==> src/rtl/paicore_lb_pkg.sv <==
// Shared types and constants for the PAICORE loopback run controller.
package paicore_lb_pkg;

  typedef enum logic [2:0] {
    ST_IDLE,
    ST_CLR,
    ST_ARM,
    ST_TX,
    ST_RX,
    ST_DONE,
    ST_ERR
  } state_t;

  localparam logic [1:0] ERR_NONE    = 2'd0;
  localparam logic [1:0] ERR_TIMEOUT = 2'd1;
  localparam logic [1:0] ERR_PROTO   = 2'd2;
  localparam logic [1:0] ERR_ABORT   = 2'd3;

  localparam int unsigned DEF_RST_CYCLES = 4;
  localparam int unsigned ITER_W         = 16;
  localparam int unsigned LEN_W          = 32;

endpackage

==> src/rtl/paicore_lb_watchdog.sv <==
// Saturating per-state cycle counter; count reads 1 on the first cycle after clear.
module paicore_lb_watchdog #(
  parameter int unsigned CNT_W = 32
) (
  input  logic             clk,
  input  logic             rst,
  input  logic             clear,
  input  logic             enable,
  input  logic [CNT_W-1:0] limit,
  output logic             expired_c,
  output logic [CNT_W-1:0] count
);

  always_ff @(posedge clk) begin
    if (rst) begin
      count <= '0;
    end else if (clear) begin
      count <= CNT_W'(1);
    end else if (enable && (count != '1)) begin
      count <= count + CNT_W'(1);
    end
  end

  // A zero limit disables expiry.
  assign expired_c = (limit != '0) && (count >= limit);

endmodule

==> src/rtl/paicore_loopback_ctrl.sv <==
// Run controller for the PAICORE send/recv loopback: sequences reset/arm/tx/rx iterations,
// supervises each phase with a watchdog and reports cycle counts and run status.
module paicore_loopback_ctrl
  import paicore_lb_pkg::*;
#(
  parameter int unsigned Channel    = 2,
  parameter int unsigned RST_CYCLES = DEF_RST_CYCLES,
  parameter int unsigned CNT_W      = 32
) (
  input  logic               clk,
  input  logic               rst,
  input  logic               start,
  input  logic               abort,
  input  logic [ITER_W-1:0]  repeat_cnt,
  input  logic [LEN_W-1:0]   send_len_in,
  input  logic [LEN_W-1:0]   frame_num_in,
  input  logic               single_chan_in,
  input  logic [Channel-1:0] chan_mask_in,
  input  logic [CNT_W-1:0]   timeout_cycles,
  input  logic               i_tx_done,
  input  logic               i_rx_done,
  output logic               o_dp_rst,
  output logic               o_rx_rcving,
  output logic [LEN_W-1:0]   o_send_len,
  output logic [LEN_W-1:0]   o_frame_num_max,
  output logic               o_single_chan,
  output logic [Channel-1:0] o_chan_mask,
  output logic               o_busy,
  output logic               o_done,
  output logic               o_err,
  output logic [1:0]         o_err_code,
  output logic [ITER_W-1:0]  o_iter_cnt,
  output logic [CNT_W-1:0]   o_tx_cycles,
  output logic [CNT_W-1:0]   o_rx_cycles
);

  state_t             state, state_n;
  logic [ITER_W-1:0]  rep_max;
  logic [ITER_W-1:0]  iter_n, iter_inc;
  logic [CNT_W-1:0]   tx_n, rx_n;
  logic [1:0]         err_code_n;
  logic               err_n;
  logic               latch_cfg;
  logic               finish;
  logic               wd_exp;
  logic               wd_clear;
  logic               wd_en;
  logic               in_hold;
  logic [CNT_W-1:0]   wd_limit;
  logic [CNT_W-1:0]   wd_count;

  // One timer serves both the TX/RX watchdog and the CLR/ERR reset hold.
  assign in_hold  = (state == ST_CLR) || (state == ST_ERR);
  assign wd_en    = in_hold || (state == ST_TX) || (state == ST_RX);
  assign wd_clear = (state_n != state);
  assign wd_limit = in_hold ? CNT_W'(RST_CYCLES) : timeout_cycles;

  paicore_lb_watchdog #(
    .CNT_W (CNT_W)
  ) u_watchdog (
    .clk       (clk),
    .rst       (rst),
    .clear     (wd_clear),
    .enable    (wd_en),
    .limit     (wd_limit),
    .expired_c (wd_exp),
    .count     (wd_count)
  );

  assign iter_inc = (o_iter_cnt == '1) ? o_iter_cnt : o_iter_cnt + ITER_W'(1);

  // Next-state and next-output logic.
  always_comb begin
    state_n    = state;
    err_code_n = o_err_code;
    err_n      = o_err;
    iter_n     = o_iter_cnt;
    tx_n       = o_tx_cycles;
    rx_n       = o_rx_cycles;
    latch_cfg  = 1'b0;
    finish     = 1'b0;

    case (state)
      ST_IDLE: begin
        if (start) begin
          state_n    = ST_CLR;
          latch_cfg  = 1'b1;
          err_n      = 1'b0;
          err_code_n = ERR_NONE;
          iter_n     = '0;
        end
      end
      ST_CLR: begin
        if (wd_exp) state_n = ST_ARM;
      end
      ST_ARM: begin
        state_n = ST_TX;
      end
      ST_TX: begin
        tx_n = wd_count;
        // A done on the expiry cycle beats the timeout; timeout beats protocol error.
        if (i_tx_done) begin
          if (i_rx_done) begin
            rx_n   = '0;
            finish = 1'b1;
          end else begin
            state_n = ST_RX;
          end
        end else if (wd_exp) begin
          state_n    = ST_ERR;
          err_code_n = ERR_TIMEOUT;
        end else if (i_rx_done) begin
          state_n    = ST_ERR;
          err_code_n = ERR_PROTO;
        end
      end
      ST_RX: begin
        rx_n = wd_count;
        if (i_rx_done) begin
          finish = 1'b1;
        end else if (wd_exp) begin
          state_n    = ST_ERR;
          err_code_n = ERR_TIMEOUT;
        end
      end
      ST_DONE: begin
        state_n = ST_IDLE;
      end
      ST_ERR: begin
        if (wd_exp) state_n = ST_IDLE;
      end
      default: begin
        state_n = ST_IDLE;
      end
    endcase

    if (finish) begin
      iter_n  = iter_inc;
      state_n = (iter_inc == rep_max) ? ST_DONE : ST_CLR;
    end

    if (abort && (state != ST_IDLE) && (state != ST_ERR)) begin
      state_n    = ST_ERR;
      err_code_n = ERR_ABORT;
      iter_n     = o_iter_cnt;
    end

    if (state_n == ST_ERR) err_n = 1'b1;
  end

  // State and registered outputs; flag outputs follow the state being entered.
  always_ff @(posedge clk) begin
    if (rst) begin
      state           <= ST_IDLE;
      o_dp_rst        <= 1'b1;
      o_rx_rcving     <= 1'b0;
      o_busy          <= 1'b0;
      o_done          <= 1'b0;
      o_err           <= 1'b0;
      o_err_code      <= ERR_NONE;
      o_iter_cnt      <= '0;
      o_tx_cycles     <= '0;
      o_rx_cycles     <= '0;
      o_send_len      <= '0;
      o_frame_num_max <= '0;
      o_single_chan   <= 1'b0;
      o_chan_mask     <= '0;
      rep_max         <= '0;
    end else begin
      state       <= state_n;
      o_dp_rst    <= (state_n == ST_CLR) || (state_n == ST_ERR);
      o_rx_rcving <= (state_n == ST_ARM) || (state_n == ST_TX) || (state_n == ST_RX);
      o_busy      <= (state_n != ST_IDLE);
      o_done      <= (state_n == ST_DONE);
      o_err       <= err_n;
      o_err_code  <= err_code_n;
      o_iter_cnt  <= iter_n;
      o_tx_cycles <= tx_n;
      o_rx_cycles <= rx_n;
      if (latch_cfg) begin
        o_send_len      <= send_len_in;
        o_frame_num_max <= frame_num_in;
        o_single_chan   <= single_chan_in;
        o_chan_mask     <= chan_mask_in;
        rep_max         <= (repeat_cnt == '0) ? ITER_W'(1) : repeat_cnt;
      end
    end
  end

endmodule

==> config.mk <==
export PLATFORM = ihp-sg13g2
export DESIGN_NAME = paicore_loopback_ctrl
export DESIGN_NICKNAME = d
export VERILOG_FILES = /design/src/rtl/paicore_lb_pkg.sv /design/src/rtl/paicore_lb_watchdog.sv /design/src/rtl/paicore_loopback_ctrl.sv
export SDC_FILE = /design/constraint.sdc
export NUM_CORES = 1
export LEC_CHECK = 0
export ABC_AREA = 1
export BUFFER_PORTS_ARGS = -buffer_cell sg13g2_buf_2
export CAP_MARGIN = 10
export CORE_MARGIN = 22
export CORE_UTILIZATION = 59
export CTS_CLUSTER_DIAMETER = 80
export DETAILED_ROUTE_END_ITERATION = 16
export HOLD_SLACK_MARGIN = 0.12
export PLACE_DENSITY = 0.95
export SETUP_SLACK_MARGIN = 0.3
export SKIP_LAST_GASP = 1
export SYNTH_ARGS = -nofsm -noshare
export SYNTH_HDL_FRONTEND = slang
export SYNTH_SLANG_ARGS = --single-unit
==> constraint.sdc <==
create_clock -name clk -period 3.73 [get_ports clk]
set_input_delay 0.5595 -clock clk [delete_from_list [all_inputs] [get_ports clk]]
set_output_delay 0.5595 -clock clk [all_outputs]
set_load 0.01 [all_outputs]
==> impl_results.md, run 1 <==
* Hold buffer count at cts at 0
* GR Layer Usage Metal3 at 17.0%
* Max-fanout violation count at 0
* Setup Crit Path Kind: reg -> reg
* Fraction of layout cells with a size suffix above 1 at 21.6%
* Worst Hold Class: reg -> reg
* Post-DRT Antenna Nets at 0
* Period utilization at 82.7%
* DRT Pass-1 Iters at 5
* F_max at 0.324 GHz
* Syn Inst Count at 1,250
* Largest family of logic cells by synthesized area: simple AND/OR/NAND/NOR gates
* Maximum vdd drop at 0.00665 V
* WL final at 47,300 microns
* Vias per inst at 5.73
* Clk pwr share at 25.3%
* Rows at 47
* CTS buffer count at 31
* CTS tree: done
* Post-synthesis mux area share at 0%
* Total GRT Usage at 12.2%
* Total power at 7260 uW
* Global Route Metal2 Usage at 32.7%
* Tmin final at 3090 ps
* Compound-gate portion of the synthesized area at 17.1%
* CP Capture Type: register
* Final Slew Violations at 0
* Worst Hold Depth at 2
* WL/cell at 26.6 microns
* Final Hold Viols at 0
* First-pass GRT wire length at 71,200 microns
* Number of DRC markers in iteration 0 at 725
* Hold WS at 293 ps
* GP Congestion at 0.634
* Buffers on Ports at 274
* Pwr dens at 296 nW/um^2
* Sequential Area at 10,000 sq um
* Leak Pwr at 0.643 uW
* Final Setup Violations at 0
* Slew margin rel. at 78.7%
* Reg power frac at 51.2%
* Arr. time, crit path at 3260 ps
* Antenna cell count at 0
* Starting density of the core at 59.9%
* Yosys cell types at 34
* Combinational share of power at 23.5%
* Clock slew seen by the registers of the worst setup and hold paths at 30 ps
* Die Span Y at 224 microns
* Core area at 32,000 sq um
* GR peak layer: Metal2
* Clk buf depth at 3
* DP HPWL at 38,100 microns
* Fin Clk Skew at 11.9 ps
* Yosys warnings at 1
* Metal4 Use GR at 0.986%
* Sequential fraction of the synthesis area at 52.4%
* Crit path max fanout at 8
* Non-filler cells, final at 1,779
* #FFs+latches synth at 205
* Largest net degree at the start of global routing at 9
* CP Launch Type: register
* Max Cap Viol at 0
* Tap cells at 0
* Placed cells at 1,736
* I/O pins at 275
* Overflow after GRT at 0
* WP data required at 3900 ps
* Post-route DRC violation count at 0
* Multi-input logic area at 7360 sq um
* Vias at 10,200
* Post-synthesis xor/xnor area fraction at 3.11%
* Cells on worst reg2reg path at 25
* Filler cells at 1,312
* Mapped Avg Cell Area at 15.3 sq um
* Sw power at 1910 uW
* Die Span X at 224 microns
* Vias in the first global route at 9,942
* Clock latency on the worst-skew pair at 300 ps
* Netlist Area Pre-Place at 19,200 sq um
* Area grow syn2layout at 27.7%
* Simple logic cell fraction of the synthesized area at 18.2%
* Status: finished clean
* Nets at 1,899
* Switching Fraction at 26.4%
* RSZ-0062 raised after global routing: no
* Initial antenna violation count at 0
* Setup TNS at 0 ps
* Int Pwr at 5340 uW
* DIE AREA at 50,300 sq um
* Worst-Margin Slew at 534 ps
* Root buffer cell: buf_8
* Clock sink total at 205
* # H-tree levels at 2
-- layout make-up --
cell class / count / share of cell area (%)
Multi-Input combinational cell: 793 / 30.1
Timing Repair Buffer: 372 / 13.3
Sequential cell: 205 / 41.0
Inverter: 170 / 3.80
Tie cell: 205 / 6.08
Clock buffer: 34 / 5.77
-- sequential cells by signal, indices dropped and copies added, names as in the netlist --
| register | count |
|---|---|
| state | 3 |
| o_send_len | 32 |
| o_single_chan | 1 |
| o_busy | 1 |
| o_dp_rst | 1 |
| o_err_code | 2 |
| o_frame_num_max | 32 |
| u_watchdog.count | 32 |
| o_iter_cnt | 16 |
| o_tx_cycles | 32 |
| o_rx_cycles | 32 |
| o_chan_mask | 2 |
| o_err | 1 |
| o_done | 1 |
| rep_max | 16 |
| o_rx_rcving | 1 |
-- placed cells by master (no fill, tap or decap), types with 28 or more instances in the layout --
master,netlist,final
buf_2,3,277
dfrbpq_1,205,205
tiehi,1,205
inv_1,167,167
a21oi_1,151,151
o21ai_1,146,146
nand2_1,133,133
nor2_1,102,102
buf_1,63,89
a22oi_1,41,41
xnor2_1,38,38
nand3_1,35,35
nor2_2,31,31
buf_16,3,28
-- power by group through the flow --
stage	Combinational, uW	Clock, uW	Sequential (uW)
final	1710	1840	3710
after global routing	1880	1920	3740
after CTS	1670	1850	3710
after detailed placement	1640	0	3730
after global placement	1580	0	3720
after floorplan	1070	0	3750
-- timing repair --
item                       in CTS  in global routing
resized for setup               0                  2
gates cloned                    0                  0
setup endpoints to repair       1                 30
setup buffers                   2                  7
pin swaps                       0                  3
-- Yosys cell counts --
library cell | instances | share of area (%)
inv_2 | 3 | 0.11
nand2_2 | 16 | 0.91
nor2_2 | 31 | 1.8
nor4_2 | 1 | 0.11
buf_16 | 3 | 0.71
nor3_1 | 19 | 0.90
a221oi_1 | 5 | 0.38
nand3b_1 | 2 | 0.13
and2_1 | 1 | 0.047
a21o_1 | 3 | 0.20
a21oi_1 | 151 | 7.2
dfrbpq_1 | 205 | 52
a21oi_2 | 2 | 0.15
nor4_1 | 8 | 0.45
or2_1 | 1 | 0.047
tiehi | 1 | 0.038
nand2b_1 | 9 | 0.43
buf_8 | 3 | 0.37
a22oi_1 | 41 | 2.3
buf_2 | 3 | 0.14
nand2_1 | 133 | 5.0
nor2_1 | 102 | 3.9
nor2b_1 | 13 | 0.62
nor3_2 | 8 | 0.68
nand3_1 | 35 | 1.7
nor2b_2 | 7 | 0.46
xor2_1 | 3 | 0.23
nand4_1 | 14 | 0.80
inv_1 | 167 | 4.7
buf_1 | 63 | 2.4
o21ai_1 | 146 | 6.9
and3_1 | 4 | 0.27
buf_4 | 9 | 0.68
xnor2_1 | 38 | 2.9
-- routing by layer --
| metal | up-vias | wire length [microns] | part of all wire [%] |
|---|---|---|---|
| Metal5 | - | 0 | 0 |
| Metal4 | 0 | 3300 | 7.0 |
| Metal3 | 456 | 18600 | 39 |
| Metal2 | 4608 | 25400 | 54 |
| Metal1 | 5124 | - | - |
-- path summary, 6_finish.rpt --
check | startpoint | endpoint | slack, ps
max reg2reg | state[2]$_SDFF_PP0_ | u_watchdog.count[23]$_SDFFE_PP0P_ | 640
max | state[2]$_SDFF_PP0_ | u_watchdog.count[23]$_SDFFE_PP0P_ | 640
min | o_err_code[1]$_SDFFE_PP0P_ | o_err_code[1]$_SDFFE_PP0P_ | 290
min reg2reg | o_err_code[1]$_SDFFE_PP0P_ | o_err_code[1]$_SDFFE_PP0P_ | 290
-- critical path, stage by stage (launching register included) --
cell and delay (ps):
dfrbpq_1 240, inv_2 60, nand3_1 50, buf_4 110, nand2_2 120, inv_2 120
buf_4 150, nand2_1 100, xnor2_1 150, nor4_2 190, nor2b_2 170, nand3_1 130
nor3_1 130, nand2_1 90, nand2_2 70, nand2_2 110, a21oi_1 90, nand3_1 90
nand2_2 80, nand2_2 90, xnor2_1 120, inv_1 60, nand3_1 100, buf_4 120
buf_2 150, nor2_2 70
-- stage by stage --
| step | cell area, sq um | worst slack [ps] | util, % |
|---|---|---|---|
| after detailed placement | 23000 | 351 | 71.8 |
| after CTS | 24400 | 636 | 76.3 |
| after global placement | 23000 | 555 | 71.8 |
| after global routing | 24500 | 307 | 76.5 |
| after floorplan | 20600 | 1340 | - |
| final | 24500 | 644 | 76.5 |
-- cells by family (layout without fill, tap and decap cells) --
family          count (synthesis)  in the layout
compound gates                348            348
xor+xnor                       41             41
buf+inv                       251            576
flops                         205            205
other cells                     1            205
simple gates                  404            404
Power figures use the tool's default switching activity.
==> inputs of run 2 (changes only) <==
--- a/config.mk
+++ b/config.mk
@@ -9,11 +9,11 @@
 export BUFFER_PORTS_ARGS = -buffer_cell sg13g2_buf_2
 export CAP_MARGIN = 10
 export CORE_MARGIN = 22
-export CORE_UTILIZATION = 59
+export CORE_UTILIZATION = 55
 export CTS_CLUSTER_DIAMETER = 80
 export DETAILED_ROUTE_END_ITERATION = 16
 export HOLD_SLACK_MARGIN = 0.12
-export PLACE_DENSITY = 0.95
+export PLACE_DENSITY = 0.93
 export SETUP_SLACK_MARGIN = 0.3
 export SKIP_LAST_GASP = 1
 export SYNTH_ARGS = -nofsm -noshare
==> constraint.sdc (replaced) <==
create_clock -name clk -period 3 [get_ports clk]
set_input_delay 0.45 -clock clk [delete_from_list [all_inputs] [get_ports clk]]
set_output_delay 0.45 -clock clk [all_outputs]
set_load 0.01 [all_outputs]
==> impl_results.md, run 2 (same netlist as run 1, synthesis figures left out) <==
* Rows at 49 (+4.3%)
* Int Pwr at 6820 uW (+28%)
* Reg power frac at 49.4% (-1.8 points)
* CP startpoint: u_watchdog.count[1]$_SDFFE_PP0P_
* Vias at 10,900 (+6.8%)
* R2r startpoint: u_watchdog.count[1]$_SDFFE_PP0P_
* Worst setup margin at 264 ps (-380 ps)
* Post-DRT Antenna Nets at 0 (unchanged)
* WP data required at 3190 ps (-710 ps)
* Starting density of the core at 55.5% (-4.4 points)
* Clk pwr share at 24.4% (-0.9 points)
* Max Cap Viol at 0 (unchanged)
* Vias per inst at 5.88 (+2.6%)
* Overflow after GRT at 0 (unchanged)
* Worst-Margin Slew at 362 ps (-173 ps)
* Period utilization at 91.2% (+8.5 points)
* Final Setup Violations at 0 (unchanged)
* Non-filler cells, final at 1,852 (+4.1%)
* Buffers on Ports at 274 (unchanged)
* Tmin final at 2740 ps (-350 ps)
* WL final at 50,300 microns (+6.3%)
* Root buffer cell: buf_8
* F_max at 0.366 GHz (+13%)
* CTS buffer count at 31 (unchanged)
* Total GRT Usage at 11.7% (-0.53 points)
* Total power at 9320 uW (+28%)
* Most frequent cells in the layout: 279 x buf_2, 205 x tiehi, 196 x dfrbpq_1, 166 x inv_1, 150 x buf_1
* Maximum vdd drop at 0.00694 V (+4.4%)
* First-pass GRT wire length at 72,700 microns (+2.2%)
* Antenna cell count at 0 (unchanged)
* DRT Pass-1 Iters at 5 (unchanged)
* WL/cell at 27.1 microns (+2.1%)
* Pre-CTS setup slack at -60.3 ps (-411 ps)
* Crit path max fanout at 5 (-3)
* Cells on worst reg2reg path at 22 (-12%)
* Number of DRC markers in iteration 0 at 774 (+6.8%)
* Core area at 34,500 sq um (+7.9%)
* Area grow syn2layout at 32.1%
* Clock latency on the worst-skew pair at 310 ps (about the same)
* CP Launch Type: register
* Status: finished clean
* Die Span X at 231 microns (+2.9%)
* Post-route DRC violation count at 0 (unchanged)
* Combinational share of power at 26.2% (+2.7 points)
* R2r setup slk at 260 ps (-380 ps)
* Largest net degree at the start of global routing at 9 (unchanged)
* Filler cells at 1,479 (+13%)
* Final Slew Violations at 0 (unchanged)
* Slew margin rel. at 85.6% (+6.9 points)
* Clock sink total at 205 (unchanged)
* CP Capture Point: u_watchdog.count[29]$_SDFFE_PP0P_
* Leak Pwr at 0.756 uW (+18%)
* Placed cells at 1,748 (+0.69%)
* Die Span Y at 231 microns (+2.9%)
* I/O pins at 275 (unchanged)
* Most common cell after layout, fill and taps aside: buf_2
* CTS tree: done
* # H-tree levels at 2 (unchanged)
* DIE AREA at 53,200 sq um (+5.8%)
* FF-to-FF End: u_watchdog.count[29]$_SDFFE_PP0P_
* Sw power at 2500 uW (+31%)
* Clk buf depth at 3 (unchanged)
* GP Congestion at 0.604 (-4.7%)
* Setup Crit Path Kind: reg -> reg
* Hold buffer count at cts at 0 (unchanged)
* Fin Clk Skew at 12.4 ps (+0.445 ps)
* Pwr dens at 368 nW/um^2 (+24%)
* DP HPWL at 39,200 microns (+3.0%)
* Initial antenna violation count at 0 (unchanged)
* CP Capture Type: register
* Switching Fraction at 26.8% (+0.44 points)
* RSZ-0062 raised after global routing: yes
* Clock slew seen by the registers of the worst setup and hold paths at 30 ps (about the same)
* Final Hold Viols at 0 (unchanged)
* Arr. time, crit path at 2920 ps (-340 ps)
* Vias in the first global route at 10,200 (+2.2%)
* Setup TNS at 0 ps (unchanged)
* Worst Hold Class: reg -> reg
* Final Util at 73.4% (-3.1 points)
* Tap cells at 0 (unchanged)
* Nets at 1,971 (+3.8%)
* Max-fanout violation count at 0 (unchanged)
* Fraction of layout cells with a size suffix above 1 at 23.4% (+1.8 points)
run 2: timing repair:
item                                    in CTS  in global routing
resized for setup                           21                 52
endpoints found under the setup margin      32                 32
setup buffers                               17                 52
pin swaps                                   13                 36
run 2: worst min-delay path by stage:
stage / from / slack [ps] / cells after the start / end
floorplan: rep_max[12]$_SDFFE_PP0P_ / 280 / 2 / rep_max[12]$_SDFFE_PP0P_
global placement: o_err_code[1]$_SDFFE_PP0P_ / 280 / 2 / o_err_code[1]$_SDFFE_PP0P_
detailed placement: o_err_code[1]$_SDFFE_PP0P_ / 280 / 2 / o_err_code[1]$_SDFFE_PP0P_
CTS: o_err_code[1]$_SDFFE_PP0P_ / 290 / 2 / o_err_code[1]$_SDFFE_PP0P_
global route: send_len_in[27] / 290 / 3 / o_send_len[27]$_SDFFE_PP0P_
finish: o_err_code[1]$_SDFFE_PP0P_ / 290 / 2 / o_err_code[1]$_SDFFE_PP0P_
run 2: metal layers:
metal,global-route usage (%),up-vias,wire [microns]
Metal1,-,5262,-
Metal2,31.5,4931,26400
Metal3,16.2,681,19200
Metal4,0.833,10,4590
Metal5,0,-,21
run 2: power by group through the flow:
stage | combinational, uW | sequential (uW) | clock, uW
2_1_floorplan | 1330 | 4660 | 0
3_3_place_gp | 2000 | 4620 | 0
3_5_place_dp | 2090 | 4640 | 0
4_1_cts | 2160 | 4610 | 2290
5_1_grt | 2640 | 4640 | 2380
6_report | 2440 | 4610 | 2270
run 2: per-stage QoR:
step,cell area [sq um],hold slack (ps)
after floorplan,20600,280
after global placement,23100,283
after detailed placement,23100,284
after CTS,24700,293
after global routing,25300,290
final,25300,294
run 2: cell type report:
| type | instances | area [sq um] | share of cell area (%) |
|---|---|---|---|
| inverter | 170 | 942 | 3.72 |
| multi-input combinational | 793 | 7490 | 29.6 |
| clock buffer | 33 | 1390 | 5.48 |
| sequential | 205 | 10100 | 39.7 |
| clock inverter | 2 | 12.7 | 0.0502 |
| timing repair buffer | 444 | 3940 | 15.6 |
| tie | 205 | 1490 | 5.88 |
run 2: worst max-delay path, cell delays in order (launching register included):
cell and delay, ps:
dfrbpq_2 210, nand3_1 140, nor2_2 120, nand2_2 70, nor2_2 80, nand2_2 80
nor3_2 130, nand4_1 130, buf_4 120, nor3_2 110, buf_2 120, nand4_1 90
buf_2 110, nor3_2 120, nand3_1 140, nor3_2 140, nand3_1 120, nor3_2 160
nand2_2 100, nor2_2 70, nand2_1 80, xnor2_1 130, nor2_2 60
==> inputs of run 3 (changes only) <==
--- a/config.mk
+++ b/config.mk
@@ -5,15 +5,15 @@
 export SDC_FILE = /design/constraint.sdc
 export NUM_CORES = 1
 export LEC_CHECK = 0
-export ABC_AREA = 1
 export BUFFER_PORTS_ARGS = -buffer_cell sg13g2_buf_2
 export CAP_MARGIN = 10
 export CORE_MARGIN = 22
-export CORE_UTILIZATION = 55
+export CORE_UTILIZATION = 56
 export CTS_CLUSTER_DIAMETER = 80
 export DETAILED_ROUTE_END_ITERATION = 16
 export HOLD_SLACK_MARGIN = 0.12
 export PLACE_DENSITY = 0.93
+export REMOVE_ABC_BUFFERS = 1
 export SETUP_SLACK_MARGIN = 0.3
 export SKIP_LAST_GASP = 1
 export SYNTH_ARGS = -nofsm -noshare
==> impl_results.md, run 3 <==
* Largest net degree at the start of global routing at 9 (unchanged)
* Cells on worst reg2reg path at 14 (-36%)
* WL final at 53,800 microns (+6.9%)
* WP data required at 3160 ps (-30 ps)
* Yosys warnings at 1 (unchanged)
* Antenna cell count at 0 (unchanged)
* Total GRT Usage at 12.2% (+0.58 points)
* Post-DRT Antenna Nets at 0 (unchanged)
* Overflow after GRT at 0 (unchanged)
* Final Setup Violations at 0 (unchanged)
* Nets at 2,037 (+3.3%)
* Root buffer cell: buf_8
* CP Capture Type: register
* Cell taking the most area after synthesis: dfrbpq_1
* #FFs+latches synth at 205 (unchanged)
* Clock latency on the worst-skew pair at 310 ps (about the same)
* DP HPWL at 42,600 microns (+8.7%)
* Period utilization at 87.6% (-3.6 points)
* Fraction of layout cells with a size suffix above 1 at 18.8% (-4.7 points)
* Min-delay src: o_frame_num_max[5]$_SDFFE_PP0P_
* Mapped Avg Cell Area at 14.9 sq um (-2.7%)
* R2r setup slk at 370 ps (+110 ps)
* Rows at 51 (+4.1%)
* Most frequent cell after synthesis: nand2_1
* Ys flop type: dfrbpq_1
* Sequential fraction of the synthesis area at 47.9% (-4.6 points)
* Slowest stage delay, CP at 240 ps (+30 ps)
* Max-fanout violation count at 0 (unchanged)
* Syn Inst Count at 1,407 (+13%)
* Tap cells at 0 (unchanged)
* Area after DPL at 24,700 sq um (+7.3%)
* Slew margin rel. at 77.4% (-8.2 points)
* Status: finished clean
* WL/cell at 28.0 microns (+3.2%)
* F_max at 0.381 GHz (+4.1%)
* Area grow syn2layout at 25.4%
* Yosys top cell area share at 47.9% (-4.6 points)
* Max Cap Viol at 0 (unchanged)
* First-pass GRT wire length at 80,400 microns (+11%)
* Buffers on Ports at 274 (unchanged)
* Filler cells at 1,665 (+13%)
* Slowest CP cell: dfrbpq_1
* Fin Clk Skew at 17.8 ps (+5.48 ps)
* Arr. time, crit path at 2790 ps (-130 ps)
* Final Hold Viols at 0 (unchanged)
* Cell area after layout at 26,300 sq um (+3.9%)
* Setup TNS at 0 ps (unchanged)
* DIE AREA at 56,400 sq um (+6.1%)
* Worst Hold Class: reg -> reg
* Min-Delay Endpoint: o_frame_num_max[5]$_SDFFE_PP0P_
* Clock sink total at 205 (unchanged)
* Maximum vdd drop at 0.00665 V (-4.2%)
* Metal4 WL at 3670 microns (-20%)
* R2r startpoint: o_iter_cnt[2]$_SDFFE_PP0P_
* CP Launch Type: register
* # H-tree levels at 2 (unchanged)
* WL Metal3 at 23,700 microns (+24%)
* Cells taking the most area after synthesis: dfrbpq_1 48%, nand2_1 9.4%, a21oi_1 7.0%
* Vias at 11,800 (+8.2%)
* Worst-Margin Slew at 567 ps (+206 ps)
* I/O pins at 275 (unchanged)
* Final Slew Violations at 0 (unchanged)
* Top post-synthesis cells by count: 273 x nand2_1, 205 x dfrbpq_1, 162 x a21oi_1
* Most frequent cells in the layout: 281 x buf_2, 272 x nand2_1, 205 x dfrbpq_1, 205 x tiehi, 162 x a21oi_1
* Clk buf depth at 3 (unchanged)
* Yosys cell types at 33 (-2.9%)
* Vias in the first global route at 11,500 (+13%)
* Initial antenna violation count at 0 (unchanged)
* Vias per inst at 6.14 (+4.4%)
* Clock slew seen by the registers of the worst setup and hold paths at 30 ps (about the same)
* DRT Pass-1 Iters at 5 (unchanged)
* Die Span X at 238 microns (+3.0%)
* Crit path max fanout at 8 (+3)
* Netlist Area Pre-Place at 21,000 sq um (+9.5%)
* Leak Pwr at 0.856 uW (+13%)
* Worst Hold Depth at 2 (unchanged)
* CP Cell Sequence: nand4_1 > buf_1 > nor4_2 > and2_2 > mux2_1 > nor4_1 > nand4_1 > nor4_2 > nor3_1 > a221oi_1 > nand2_2 > buf_4 > buf_2 > nor3_2
* CTS buffer count at 32 (+3.2%)
* FF-to-FF End: u_watchdog.count[6]$_SDFFE_PP0P_
* Core area at 37,300 sq um (+8.1%)
* CTS tree: done
* GP Congestion at 0.637 (+5.4%)
* Tmin final at 2630 ps (-109 ps)
* Most common cell after layout, fill and taps aside: buf_2
* Die Span Y at 238 microns (+3.0%)
* Post-route DRC violation count at 0 (unchanged)
* Pwr dens at 332 nW/um^2 (-9.7%)
* Starting density of the core at 56.3% (+0.73 points)
* Setup Crit Path Kind: reg -> reg
* Max layer used: Metal5
* DRT Metal2 WL at 26,300 microns (-0.50%)
* Hold buffer count at cts at 0 (unchanged)
* Number of DRC markers in iteration 0 at 1,005 (+30%)
* RSZ-0062 raised after global routing: no
==> run 3: through the flow <==
step                hold WS (ps)  std cells  setup slack, ps  power (uW)  util [%]
detailed placement           289       1867              274        6340      66.3
finish                       293       1920              373        8750      70.6
CTS                          297       1907              306        8690      70.3
global route                 298       1920              257        9070      70.6
global placement             283       1867              429        6260      66.3
floorplan                    281       1466             -150        5430         -
==> run 3: layout make-up <==
class | count | area [sq um] | area share [%]
sequential | 205 | 10000 | 38.2
multi-input combinational | 1012 | 9540 | 36.3
timing repair buffer | 416 | 3540 | 13.5
tie | 205 | 1490 | 5.65
clock buffer | 35 | 1440 | 5.45
inverter | 44 | 240 | 0.910
clock inverter | 3 | 20.0 | 0.0759
==> run 3: repair_timing <==
action	CTS	global route
pin swaps	2	9
resized for setup	0	6
cloned	0	0
endpoints found under the setup margin	20	31
setup buffers	2	13
==> run 3: how the worst max path moves through the flow <==
stage / start / cells after the start / slack, ps / to
after floorplan: state[1]$_SDFF_PP0_ / 8 / -150 / u_watchdog.count[30]$_SDFFE_PP0P_
after global placement: o_iter_cnt[2]$_SDFFE_PP0P_ / 14 / 430 / u_watchdog.count[19]$_SDFFE_PP0P_
after detailed placement: o_iter_cnt[8]$_SDFFE_PP0P_ / 13 / 270 / u_watchdog.count[6]$_SDFFE_PP0P_
after CTS: o_iter_cnt[2]$_SDFFE_PP0P_ / 14 / 310 / u_watchdog.count[6]$_SDFFE_PP0P_
after global routing: o_iter_cnt[2]$_SDFFE_PP0P_ / 14 / 260 / u_watchdog.count[19]$_SDFFE_PP0P_
final: o_iter_cnt[2]$_SDFFE_PP0P_ / 14 / 370 / u_watchdog.count[6]$_SDFFE_PP0P_
==> run 3: logic make-up after synthesis <==
family / after synthesis / share of synthesized area (%)
AOI/OAI and AO/OA: 326 / 15.4
xor gates and xnor gates: 43 / 2.97
buffers and inverters: 189 / 6.68
DFF: 205 / 47.9
muxes: 4 / 0.346
other: 1 / 0.0346
and+or+nand+nor: 639 / 26.7
==> run 3: layer usage <==
metal | up-vias | track usage [%]
Metal5 | - | 0
Metal4 | 8 | 0.827
Metal3 | 629 | 19.1
Metal2 | 5394 | 30.4
Metal1 | 5750 | -
==> run 3: where the power goes <==
part           internal [uW]  switching (uW)
Sequential              4130             168
Clock                   1520             816
Combinational            744            1370
Total                   6390            2350
==> run 3: critical path, delay by kind of cell (launching register included) <==
kind | cells | cell delay [ps]
multiplexers | 1 | 170
flip-flops | 1 | 240
AO/OA/AOI/OAI | 1 | 170
AND/OR/NAND/NOR | 9 | 1530
buffers and inverters | 3 | 400
